### src/rtl/ysyx_22041405_lsu.sv
// ysyx_22041405_lsu -- load/store unit between the EXU and write-back.
//
// Takes one executed instruction at a time. Loads and stores do a single
// data-RAM access. Stores get byte-lane replication and a write mask. Loads get
// lane selection and sign/zero extension. Non-memory instructions are buffered
// for one cycle and handed to WB. Illegal or misaligned accesses never touch
// the RAM. They come out on wb_except, with the faulting address in wb_data.
//
// Ports
//   clk, rst             clock; asynchronous active-low reset
//   ex_valid/ex_ready    EXU handshake (ready only while idle)
//   ex_is_load/store     memory-op flags
//   ex_funct3            RV32I access size/sign code
//   ex_result            ALU result / effective address
//   ex_wdata, ex_rd      store data (rs2), destination register
//   dram_re/we           read/write request, held until dram_ack
//   dram_addr            word-aligned address
//   dram_wdata/wmask     lane-replicated store data, byte enables
//   dram_rdata/ack       read data and one-cycle completion pulse
//   wb_valid/wb_ready    WB handshake
//   wb_rd/we/data        register write-back
//   wb_except            misaligned or illegal access
module ysyx_22041405_lsu #(
  parameter int WIDTH = 32
) (
  input  logic             clk,
  input  logic             rst,
  input  logic             ex_valid,
  output logic             ex_ready,
  input  logic             ex_is_load,
  input  logic             ex_is_store,
  input  logic [2:0]       ex_funct3,
  input  logic [WIDTH-1:0] ex_result,
  input  logic [WIDTH-1:0] ex_wdata,
  input  logic [4:0]       ex_rd,
  output logic             dram_re,
  output logic             dram_we,
  output logic [WIDTH-1:0] dram_addr,
  output logic [WIDTH-1:0] dram_wdata,
  output logic [3:0]       dram_wmask,
  input  logic [WIDTH-1:0] dram_rdata,
  input  logic             dram_ack,
  output logic             wb_valid,
  input  logic             wb_ready,
  output logic [4:0]       wb_rd,
  output logic             wb_we,
  output logic [WIDTH-1:0] wb_data,
  output logic             wb_except
);

  typedef enum logic [1:0] {IDLE, REQ, RESP} state_t;

  state_t           state_q, state_d;
  logic [2:0]       funct3_q, funct3_d;
  logic [WIDTH-1:0] addr_q, addr_d;
  logic [WIDTH-1:0] storeData_q, storeData_d;
  logic [4:0]       rd_q, rd_d;
  logic             isLoad_q, isLoad_d;
  logic             isStore_q, isStore_d;
  logic [WIDTH-1:0] wbData_q, wbData_d;
  logic             wbWe_q, wbWe_d;
  logic             wbExcept_q, wbExcept_d;

  logic             exLoad, exStore, exLegal, exAligned;
  logic [WIDTH-1:0] laneShift, loadData, storeLanes;
  logic [3:0]       storeMask;

  // Decode the incoming instruction. A load takes priority if both flags are
  // set. Alignment only matters for legal codes, so illegal ones fall through.
  always_comb begin
    exLoad    = ex_is_load;
    exStore   = ex_is_store & ~ex_is_load;
    exLegal   = 1'b0;
    exAligned = 1'b1;
    if (exLoad) begin
      exLegal = (ex_funct3 == 3'b000) || (ex_funct3 == 3'b001) || (ex_funct3 == 3'b010) ||
                (ex_funct3 == 3'b100) || (ex_funct3 == 3'b101);
    end else if (exStore) begin
      exLegal = (ex_funct3 == 3'b000) || (ex_funct3 == 3'b001) || (ex_funct3 == 3'b010);
    end
    case (ex_funct3[1:0])
      2'b01:   exAligned = ~ex_result[0];
      2'b10:   exAligned = (ex_result[1:0] == 2'b00);
      default: exAligned = 1'b1;
    endcase
  end

  // Shift the addressed byte/half down to bit 0, then extend it per funct3.
  // A word access is always aligned, so its shift is zero.
  always_comb begin
    laneShift = dram_rdata >> {addr_q[1:0], 3'b000};
    case (funct3_q)
      3'b000:  loadData = {{(WIDTH-8){laneShift[7]}}, laneShift[7:0]};
      3'b001:  loadData = {{(WIDTH-16){laneShift[15]}}, laneShift[15:0]};
      3'b100:  loadData = {{(WIDTH-8){1'b0}}, laneShift[7:0]};
      3'b101:  loadData = {{(WIDTH-16){1'b0}}, laneShift[15:0]};
      default: loadData = laneShift;
    endcase
  end

  // Stores replicate the datum across every lane it could land in and let the
  // mask pick the real byte enables.
  always_comb begin
    case (funct3_q[1:0])
      2'b00: begin
        storeLanes = {4{storeData_q[7:0]}};
        storeMask  = 4'b0001 << addr_q[1:0];
      end
      2'b01: begin
        storeLanes = {2{storeData_q[15:0]}};
        storeMask  = 4'b0011 << addr_q[1:0];
      end
      default: begin
        storeLanes = storeData_q;
        storeMask  = 4'b1111;
      end
    endcase
  end

  // Next-state logic. The instruction and the WB result are latched on
  // accept. A load's result is overwritten when its data arrives with dram_ack.
  always_comb begin
    state_d     = state_q;
    funct3_d    = funct3_q;
    addr_d      = addr_q;
    storeData_d = storeData_q;
    rd_d        = rd_q;
    isLoad_d    = isLoad_q;
    isStore_d   = isStore_q;
    wbData_d    = wbData_q;
    wbWe_d      = wbWe_q;
    wbExcept_d  = wbExcept_q;
    case (state_q)
      IDLE: begin
        if (ex_valid) begin
          funct3_d    = ex_funct3;
          addr_d      = ex_result;
          storeData_d = ex_wdata;
          rd_d        = ex_rd;
          isLoad_d    = exLoad;
          isStore_d   = exStore;
          if (exLoad || exStore) begin
            if (exLegal && exAligned) begin
              state_d    = REQ;
              wbData_d   = '0;
              wbWe_d     = 1'b0;
              wbExcept_d = 1'b0;
            end else begin
              state_d    = RESP;
              wbData_d   = ex_result;
              wbWe_d     = 1'b0;
              wbExcept_d = 1'b1;
            end
          end else begin
            state_d    = RESP;
            wbData_d   = ex_result;
            wbWe_d     = (ex_rd != 5'd0);
            wbExcept_d = 1'b0;
          end
        end
      end
      REQ: begin
        if (dram_ack) begin
          state_d    = RESP;
          wbExcept_d = 1'b0;
          if (isLoad_q) begin
            wbData_d = loadData;
            wbWe_d   = (rd_q != 5'd0);
          end else begin
            wbData_d = '0;
            wbWe_d   = 1'b0;
          end
        end
      end
      RESP: begin
        if (wb_ready) state_d = IDLE;
      end
      default: state_d = IDLE;
    endcase
  end

  // State and datapath registers. Reset abandons any request in flight.
  always_ff @(posedge clk or negedge rst) begin
    if (!rst) begin
      state_q     <= IDLE;
      funct3_q    <= '0;
      addr_q      <= '0;
      storeData_q <= '0;
      rd_q        <= '0;
      isLoad_q    <= 1'b0;
      isStore_q   <= 1'b0;
      wbData_q    <= '0;
      wbWe_q      <= 1'b0;
      wbExcept_q  <= 1'b0;
    end else begin
      state_q     <= state_d;
      funct3_q    <= funct3_d;
      addr_q      <= addr_d;
      storeData_q <= storeData_d;
      rd_q        <= rd_d;
      isLoad_q    <= isLoad_d;
      isStore_q   <= isStore_d;
      wbData_q    <= wbData_d;
      wbWe_q      <= wbWe_d;
      wbExcept_q  <= wbExcept_d;
    end
  end

  // Outputs are decoded from the state, so reset clears them immediately.
  // All dram_* and wb_* outputs are zero outside REQ and RESP respectively.
  always_comb begin
    ex_ready   = (state_q == IDLE);
    dram_re    = (state_q == REQ) && isLoad_q;
    dram_we    = (state_q == REQ) && isStore_q;
    dram_addr  = (state_q == REQ) ? {addr_q[WIDTH-1:2], 2'b00} : '0;
    dram_wdata = dram_we ? storeLanes : '0;
    dram_wmask = dram_we ? storeMask : 4'b0000;
    wb_valid   = (state_q == RESP);
    wb_rd      = wb_valid ? rd_q : 5'd0;
    wb_we      = wb_valid & wbWe_q;
    wb_data    = wb_valid ? wbData_q : '0;
    wb_except  = wb_valid & wbExcept_q;
  end

endmodule

### config.mk
export PLATFORM = asap7
export DESIGN_NAME = ysyx_22041405_lsu
export DESIGN_NICKNAME = d
export VERILOG_FILES = /design/src/rtl/ysyx_22041405_lsu.sv
export SDC_FILE = /design/constraint.sdc
export NUM_CORES = 1
export LEC_CHECK = 0
export BUFFER_PORTS_ARGS = -buffer_cell BUFx4_ASAP7_75t_R
export CORE_ASPECT_RATIO = 0.7
export CORE_MARGIN = 1
export CORE_UTILIZATION = 55
export CORNER = BC
export DETAILED_ROUTE_END_ITERATION = 8
export PLACE_DENSITY = 0.91
export SETUP_SLACK_MARGIN = 5.0
export SYNTH_ARGS = -nofsm -noshare
export SYNTH_HDL_FRONTEND = slang
export SYNTH_SLANG_ARGS = --single-unit
### constraint.sdc
# times in ps, capacitances in fF
create_clock -name clk -period 550 [get_ports clk]
set_input_delay 27.5 -clock clk [delete_from_list [all_inputs] [get_ports clk]]
set_output_delay 27.5 -clock clk [all_outputs]
set_load 1 [all_outputs]
==> results of run 1 <==
==> logic make-up after synthesis <==
group                  Yosys count  share of synthesized area (%)
AND/OR/NAND/NOR                287                          26.01
AO/OA/AOI/OAI                  202                          23.10
buffers and inverters          129                          8.018
flip-flops                     110                          42.78
other                            2                        0.08975
==> worst max-delay path: cells and delay by family (launching register included) <==
family	cells	cell delay (ps)
buffers and inverters	3	158
DFF	1	66
and+or+nand+nor	1	55
AOI/OAI and AO/OA	1	53
==> area by class of cell <==
type,count,area [um^2]
timing repair buffer,279,26.84
multi-input combinational,489,47.88
inverter,68,2.974
clock inverter,5,0.6998
clock buffer,10,1.152
tap,80,2.333
tie,112,4.899
fill,869,42.98
sequential,110,41.70
==> how the worst max path moves through the flow <==
stage / to / slack (ps)
finish: dram_wdata[10] / 137
detailed placement: dram_wdata[9] / 197
global route: dram_wdata[10] / 121
CTS: dram_wdata[9] / 139
global placement: dram_wdata[13] / 203
floorplan: dram_wmask[2] / 350
==> per-stage QoR <==
stage	power (uW)	hold slack (ps)	std cells
4_1_cts	1467	2.180	1152
6_report	1478	-1.778	1153
2_1_floorplan	1141	10.60	840
3_5_place_dp	1299	39.04	1082
5_1_grt	1520	0.3324	1153
3_3_place_gp	1288	39.03	1082
==> registers in the layout, summed over array words and instances, names as in the netlist, 2 cells and up <==
name	flops
funct3_q	3
wbData_q	32
rd_q	5
storeData_q	32
addr_q	32
state_q	2
==> synthesized netlist by cell type (4+ instances only) <==
master         n  area share [%]
INVx1         68             3.1
AO221x1       17             2.5
NOR2x1        89             8.0
AO21x1        92             8.3
AND4x1         4            0.42
DFFASRHQNx1  110              43
AND3x1        48             4.3
AO32x1         9             1.1
OA211x2       33             3.9
OR2x2         17             1.5
AOI211x1       8             1.4
BUFx2         54             4.0
AND2x2        63             5.7
AO222x2       16             2.9
OR3x1         17             1.5
NAND2x1       44             3.9
BUFx6f         5            0.75
OA21x2        20             2.1
==> power breakdown <==
part	switching, uW	total [uW]	internal, uW
combinational	316	713	398
sequential	143	599	456
clock	106	165	59.3
total	564	1480	913
==> metal layers <==
| layer | share of wire [%] | wire length (um) | global-route usage [%] |
|---|---|---|---|
| M7 | 0 | 0 | 0 |
| M6 | 0.15 | 4 | 0 |
| M5 | 4.7 | 124 | 4.023 |
| M4 | 19 | 507 | 6.232 |
| M3 | 43 | 1146 | 23.11 |
| M2 | 33 | 875 | 33.15 |
==> out/metrics.yaml, run 1 <==
status: "finished, violations left"
violations: "hold timing, slew limit"
synth_ff_type: "DFFASRHQNx1"
grt_pass1_vias: 7492
crit_path_start: "state_q[1]$_DFFE_PN0P_"
drtIter0Drc: 298
fin_tns_setup_ps: 0
reg2reg_depth: 5
die_x_um: 17.91
holdBufCountCts: 55
fin_crit_sh_pct: 75.14
rrSetupSlack_ps: 193
port_buffers: 219
final_cell_mix: "BUFx4 (228), DFFASRHQNx1 (110), TIEHIx1 (110), AO21x1 (92), NOR2x1 (89)"
post-route-drc-count: 0
crit_arrival_ps: 386
nets: 1180
track_usage_pct: 13.36
final_max_slew_viol_count: 37
start_kind: "flop"
crit_chain: "INVx1, OR3x1, INVx1, OA211x2, BUFx4"
grt_pass1_wl_mm: 4.048
whs_ps: -1.778
cts.sinks: 110
synthCells: 730
dr.pass1.iters: 5
initial_utilization_pct: 56.84
area_growth_pct: 31.82
slowest_delay_ps: 75
cap_violations: 0
p_per_area_nw_per_um2: 11500
finClkSkew_ps: 3.402
vias_per_cell: 7.387
ys_ff_latch: 110
r2r_end: "wbData_q[16]$_DFFE_PN0P_"
crit_top_cell: "INVx1"
drtAntennaViolNets: 0
wl_mm: 2.658
hold_class: "in2async"
hold_viol: 3
cp_max_fo: 28
p_leak_uw: 0.06916
cts_resized: 0
rsz0062_at_grt: "false"
synthArstFlopShare_pct: 100.0
cts.clk_slew.worst_paths_ps: 23
worstSkewPairLatency_ps: 50
r2r-start: "addr_q[0]$_DFFE_PN0P_"
maxSlewHeadroom_pct: -5.379
die_h_um: 13.14
ys_warn_count: 1
place_area_um2: 122.5
overflow: 0
worstSetupPathType: "reg2out"
cts_setup_buffers: 0
syn_area_per_cell_um2: 0.1335
ir_worst_vdd_v: 0.004795
final_common_cell: "BUFx4"
crit_required_ps: 523
cts.path.max_buffers: 2
die_area_um2: 235.3
num_vias: 8517
drive_above_1_share_pct: 41.75
synth.distinct_cells: 31
routedWlPerCell_um: 2.305
root_buffer: "BUFx4"
rows: 40
cts_buffers: 9
fin_crit_ps: 413.3
worst_slew_pin_slew_ps: 337.2
fin_ws_ps: 136.7
worstSetupEndpointType: "output pin"
crit_path_top_delay_cell: "INVx1"
antenna_cells: 0
core_um2: 171.5
synth_sequential_area_ratio_pct: 42.78
finish.instance_area_um2: 128.5
utilization_pct: 74.93
synth_area_um2: 97.47
fmax_mhz: 2420
dp_hpwl_mm: 1.978
gp_congestion: 0.6063
pre_cts_slack_ps: 197.2
setup_viol: 0
htree_levels: 3
boundaryPins: 222
cts_tree: "done"
grt_start_max_net_pins: 111
Power figures use the tool's default switching activity.
==> run 2, diff against run 1 <==
- CORE_UTILIZATION: 55 -> 49
- PLACE_DENSITY: 0.91 -> 0.87
- clock period: 550 -> 380 ps (I/O delays scaled with it)
==> out/metrics.yaml, run 2 (synthesized netlist as in run 1, its figures left out) <==
num_vias: 8902  # was 8517
area_growth_pct: 38.32  # was 31.82%
die_area_um2: 260.2  # was 235.3 um^2
endpoint: "dram_wdata[13]"  # was dram_wdata[10]
cts.sinks: 110  # unchanged
ir_worst_vdd_v: 0.005284  # was 0.004795 V
cap_violations: 0  # unchanged
antenna_cells: 0  # unchanged
p_sw_uw: 820.5  # was 564.3 uW
maxSlewHeadroom_pct: -9.110  # was -5.379%
sw_frac_of_total_pct: 38.30  # was 38.19%
status: "finished, violations left"  # unchanged
wl_mm: 2.759  # was 2.658 mm
fin_crit_sh_pct: 88.43
drtIter0Drc: 330  # was 298
drtAntennaViolNets: 0  # unchanged
final_cell_mix: "BUFx4 (228), BUFx2 (132), DFFASRHQNx1 (110), TIEHIx1 (110), AO21x1 (92)"  # was BUFx4 (228), DFFASRHQNx1 (110), TIEHIx1 (110), AO21x1 (92), NOR2x1 (89)
whs_ps: -14.83  # was -1.778 ps
worstSetupPathType: "reg2out"  # unchanged
core_um2: 195.0  # was 171.5 um^2
routedWlPerCell_um: 2.221  # was 2.305 um
initial_utilization_pct: 49.99  # was 56.84%
largestRegisters: "addr_q: 32 flops, storeData_q: 32 flops, wbData_q: 32 flops"  # unchanged
cts_tree: "done"  # unchanged
p_seq_share_pct: 38.0  # was 40.5%
crit_arrival_ps: 317  # was 386 ps
reg2reg_depth: 5  # unchanged
cts.clk_slew.worst_paths_ps: 24  # was 23 ps
drive_above_1_share_pct: 46.02  # was 41.75%
worst_slew_pin_slew_ps: 349.2  # was 337.2 ps
cp_max_fo: 27  # was 28
start_kind: "flop"  # unchanged
boundaryPins: 222  # unchanged
dr.pass1.iters: 4  # was 5
gp_congestion: 0.6048  # was 0.6063
final_max_slew_viol_count: 36  # was 37
nets: 1264  # was 1180
track_usage_pct: 12.65  # was 13.36%
htree_levels: 3  # unchanged
root_buffer: "BUFx4"  # unchanged
p_clk_share_pct: 10.5  # was 11.2%
cts.path.max_buffers: 2  # unchanged
violations: "hold timing, slew limit"  # unchanged
crit_required_ps: 361  # was 523 ps
grt_pass1_vias: 7907  # was 7492
overflow: 0  # unchanged
setup_viol: 0  # unchanged
grt_start_max_net_pins: 111  # unchanged
post-route-drc-count: 0  # unchanged
cts_buffers: 9  # unchanged
die_h_um: 13.80  # was 13.14 um
vias_per_cell: 7.167  # was 7.387
worstSetupEndpointType: "output pin"  # unchanged
fin_tns_setup_ps: 0  # unchanged
p_comb_share_pct: 51.5  # was 48.3%
crit_path_start: "state_q[0]$_DFFE_PN0P_"  # was state_q[1]$_DFFE_PN0P_
r2r-start: "funct3_q[0]$_DFFE_PN0P_"  # was addr_q[0]$_DFFE_PN0P_
rsz0062_at_grt: "false"  # unchanged
fmax_mhz: 2976
p_leak_uw: 0.07337  # was 0.06916 uW
finClkSkew_ps: 3.771  # was 3.402 ps
grt_pass1_wl_mm: 4.217  # was 4.048 mm
fin_crit_ps: 336.0
hold_viol: 24  # was 3
r2r_end: "wbData_q[21]$_DFFE_PN0P_"  # was wbData_q[16]$_DFFE_PN0P_
p_per_area_nw_per_um2: 15890  # was 11500 nW/um^2
rows: 43  # was 40
worstSkewPairLatency_ps: 51  # was 50 ps
die_x_um: 18.86  # was 17.91 um
hold_class: "in2async"  # unchanged
cts_setup_buffers: 0  # unchanged
p_int_uw: 1322  # was 913.2 uW
rrSetupSlack_ps: 106  # was 193 ps
port_buffers: 219  # unchanged
dp_hpwl_mm: 2.004  # was 1.978 mm
final_common_cell: "BUFx4"  # unchanged
==> run 2: worst max-delay path, cell delays in order (launching register included) <==
cell and delay, ps:
DFFASRHQNx1 66, BUFx3 35, OR3x1 50, INVx2 43, OA211x2 44, BUFx4 19
==> run 2: layout make-up <==
class	instances	area, um^2
Sequential cell	110	41.70
Timing Repair Buffer	363	33.37
Fill cell	1020	60.16
Multi-Input combinational cell	489	47.88
Clock buffer	10	1.094
Inverter	68	2.989
Tap cell	86	2.508
Tie cell	112	4.899
Clock inverter	4	0.3791
==> run 2: per-stage QoR <==
step           power, uW  instance area [um^2]  setup WS (ps)  util, %  std cells
2_1_floorplan       1652                 102.3          187.5        -        840
3_3_place_gp        1868                 123.7          82.56    63.45       1096
3_5_place_dp        1879                 123.7          78.17    63.45       1096
4_1_cts             2128                 134.7          17.53    69.10       1241
5_1_grt             2206                 134.8          33.06    69.15       1242
6_report            2142                 134.8          43.98    69.15       1242
==> run 2: routing by layer <==
| metal | global-route usage (%) | routed length (um) | vias up | part of all wire, % |
|---|---|---|---|---|
| M7 | 0 | 0 | - | 0 |
| M6 | 0 | 0 | 2 | 0 |
| M5 | 4.322 | 153 | 2 | 5.5 |
| M4 | 5.119 | 455 | 155 | 16 |
| M3 | 22.30 | 1195 | 873 | 43 |
| M2 | 31.04 | 954 | 4650 | 35 |
| M1 | - | - | 3220 | - |
==> run 2: worst min-delay path by stage <==
stage                 start                        to  cells past startpoint
2_1_floorplan           rst     addr_q[0]$_DFFE_PN0P_                      0
3_3_place_gp       wb_ready    state_q[1]$_DFFE_PN0P_                      2
3_5_place_dp       wb_ready    state_q[1]$_DFFE_PN0P_                      2
4_1_cts        ex_result[8]   wbData_q[8]$_DFFE_PN0P_                      3
5_1_grt                 rst    addr_q[29]$_DFFE_PN0P_                      1
6_report                rst  wbData_q[31]$_DFFE_PN0P_                      1
==> run 2: repair_timing <==
item | in CTS | in global routing
hold endpoints to repair | 103 | 1
hold buffers | 131 | 1
resized for setup | 0 | 1
setup endpoints to repair | 0 | 11
==> run 2: power groups by stage <==
| stage | Combinational, uW | Clock (uW) | Sequential (uW) |
|---|---|---|---|
| detailed placement | 1060 | 0 | 823 |
| floorplan | 859 | 0 | 792 |
| global placement | 1050 | 0 | 819 |
| finish | 1100 | 225 | 814 |
| CTS | 1090 | 226 | 810 |
| global route | 1150 | 236 | 822 |
==> run 3, diff against run 2 <==
- PLACE_DENSITY: 0.87 -> default
- PLACE_DENSITY_LB_ADDON: default -> 0.15
==> out/metrics.yaml, run 3 (synthesized netlist as in run 1, its figures left out) <==
critPathTopFamily: "buffers and inverters"  # unchanged
post-route-drc-count: 0  # unchanged
wl_mm: 2.770  # was 2.759 mm
p_leak_uw: 0.07366  # was 0.07337 uW
worstSetupPathType: "reg2out"  # unchanged
overflow: 0  # unchanged
finish.instance_area_um2: 135.5  # was 134.8 um^2
fin_crit_ps: 340.1  # was 336.0 ps
rsz0062_at_grt: "false"  # unchanged
drtIter0Drc: 300  # was 330
crit_top_cell: "INVx1"
status: "completed"  # was finished, violations left
worstSkewPairLatency_ps: 53  # was 51 ps
hold_viol: 0  # was 24
grt_start_max_net_pins: 111  # unchanged
p_per_area_nw_per_um2: 15870  # was 15890 nW/um^2
root_buffer: "BUFx4"  # unchanged
grt_pass1_wl_mm: 4.207  # was 4.217 mm
track_usage_pct: 12.69  # was 12.65%
hold_class: "in2reg"  # was in2async
slowest_delay_ps: 66  # about the same
p_int_uw: 1323  # was 1322 uW
vias_per_cell: 7.025  # was 7.167
p_comb_share_pct: 50.8  # was 51.5%
finClkSkew_ps: 4.972  # was 3.771 ps
num_vias: 8767  # was 8902
cts.path.max_buffers: 2  # unchanged
gp_congestion: 0.5843  # was 0.6048
antenna_cells: 0  # unchanged
grt_pass1_vias: 7717  # was 7907
ir_worst_vdd_v: 0.005330  # was 0.005284 V
place_area_um2: 123.4  # was 123.7 um^2
sw_frac_of_total_pct: 38.44  # was 38.30%
fmax_mhz: 2940  # was 2976 MHz
die_h_um: 13.80  # unchanged
htree_levels: 3  # unchanged
boundaryPins: 222  # unchanged
port_buffers: 219  # unchanged
largestRegisters: "addr_q: 32 flops, storeData_q: 32 flops, wbData_q: 32 flops"  # unchanged
cts_resized: 0  # unchanged
cts_setup_buffers: 0  # unchanged
cap_violations: 0  # unchanged
multi_input_comb_area_um2: 47.88  # unchanged
whs_ps: 4.680  # was -14.83 ps
cp.buffers_inverters: 3  # unchanged
cts.sinks: 110  # unchanged
final_common_cell: "BUFx4"  # unchanged
rrSetupSlack_ps: 105  # was 106 ps
area_growth_pct: 39.01  # was 38.32%
crit_required_ps: 361  # about the same
p_sw_uw: 826.4  # was 820.5 uW
initial_utilization_pct: 49.99  # unchanged
p_seq_share_pct: 38.1  # was 38.0%
drtAntennaViolNets: 0  # unchanged
p_clk_share_pct: 11.2  # was 10.5%
routedWlPerCell_um: 2.220  # was 2.221 um
crit_arrival_ps: 321  # was 317 ps
cts_buffers: 9  # unchanged
final_cell_mix: "BUFx4 (228), BUFx2 (137), DFFASRHQNx1 (110), TIEHIx1 (110), AO21x1 (92)"  # was BUFx4 (228), BUFx2 (132), DFFASRHQNx1 (110), TIEHIx1 (110), AO21x1 (92)
final_max_slew_viol_count: 0  # was 36
fin_crit_sh_pct: 89.51  # was 88.43%
nets: 1268  # was 1264
drive_above_1_share_pct: 46.21  # was 46.02%
crit_chain: "INVx1, OR3x1, INVx1, OA211x2, BUFx4"  # was BUFx3, OR3x1, INVx2, OA211x2, BUFx4
dr.pass1.iters: 4  # unchanged
dp_hpwl_mm: 1.977  # was 2.004 mm
die_x_um: 18.86  # unchanged
core_um2: 195.0  # unchanged
die_area_um2: 260.2  # unchanged
worst_slew_pin_slew_ps: 125.3  # was 349.2 ps
setup_viol: 0  # unchanged
seq_area_um2: 41.70  # unchanged
cts.clk_slew.worst_paths_ps: 26  # was 24 ps
maxSlewHeadroom_pct: 60.86  # was -9.110%
fin_tns_setup_ps: 0  # unchanged
cp_max_fo: 27  # unchanged
start_kind: "flop"  # unchanged
rows: 43  # unchanged
crit_path_top_delay_cell: "DFFASRHQNx1"  # unchanged
cts_tree: "done"  # unchanged
fillers: 1070  # was 1020
worstSetupEndpointType: "output pin"  # unchanged
## run 3: cell types whose count changed in the layout (fill, tap and decap cells not counted), sizes merged
cell,delta
CKINVDC,+1
BUF,+5
## run 3: path summary, 6_finish.rpt
kind,startpoint,endpoint,cells past startpoint
max,state_q[1]$_DFFE_PN0P_,dram_wdata[15],5
min,ex_wdata[29],storeData_q[29]$_DFFE_PN0P_,4
max reg2reg,state_q[0]$_DFFE_PN0P_,wbData_q[14]$_DFFE_PN0P_,5
min reg2reg,wbExcept_q$_DFFE_PN0P_,wbExcept_q$_DFFE_PN0P_,2
max in group asynchronous,rst,wbData_q[27]$_DFFE_PN0P_,5
min in group asynchronous,rst,wbData_q[0]$_DFFE_PN0P_,4
## run 3: worst register-to-register path: stages, from the launching register on
cell and delay, ps:
DFFASRHQNx1 72, INVx1 25, AND3x1 42, AND3x1 63, OA21x2 36, AO222x2 25
## run 3: repair_timing
item | 4_1_cts | 5_1_grt
hold buffers | 132 | 4
endpoints found under the setup margin | 0 | 0
hold endpoints to repair | 103 | 48
## run 3: stage by stage
step	cells	power (uW)	util, %	worst slack (ps)
floorplan	840	1652	-	187.5
global placement	1095	1870	63.28	105.9
detailed placement	1095	1876	63.28	102.6
CTS	1243	2141	69.18	42.77
global route	1248	2219	69.49	27.76
finish	1248	2150	69.49	39.86
## run 3: power by group through the flow
stage	Clock [uW]	Sequential, uW	Combinational [uW]
2_1_floorplan	0	792	859
3_3_place_gp	0	829	1040
3_5_place_dp	0	827	1050
4_1_cts	242	816	1080
5_1_grt	252	828	1140
6_report	240	818	1090
## run 3: layout make-up
cell class / instances / area share, %
inverter: 68 / 2.195
multi-input combinational: 489 / 35.34
tap: 86 / 1.851
clock inverter: 5 / 0.5165
sequential: 110 / 30.78
clock buffer: 11 / 0.8609
timing repair buffer: 367 / 24.85
tie: 112 / 3.616
## run 3: per-layer routing
layer  GRT usage [%]  vias up  routed length, um
M3             21.31      791               1157
M4             5.194      154                449
M6                 0        2                  0
M1                 -     3230                  -
M5             4.212        2                140
M2             32.48     4588               1021
M7                 0        -                  0
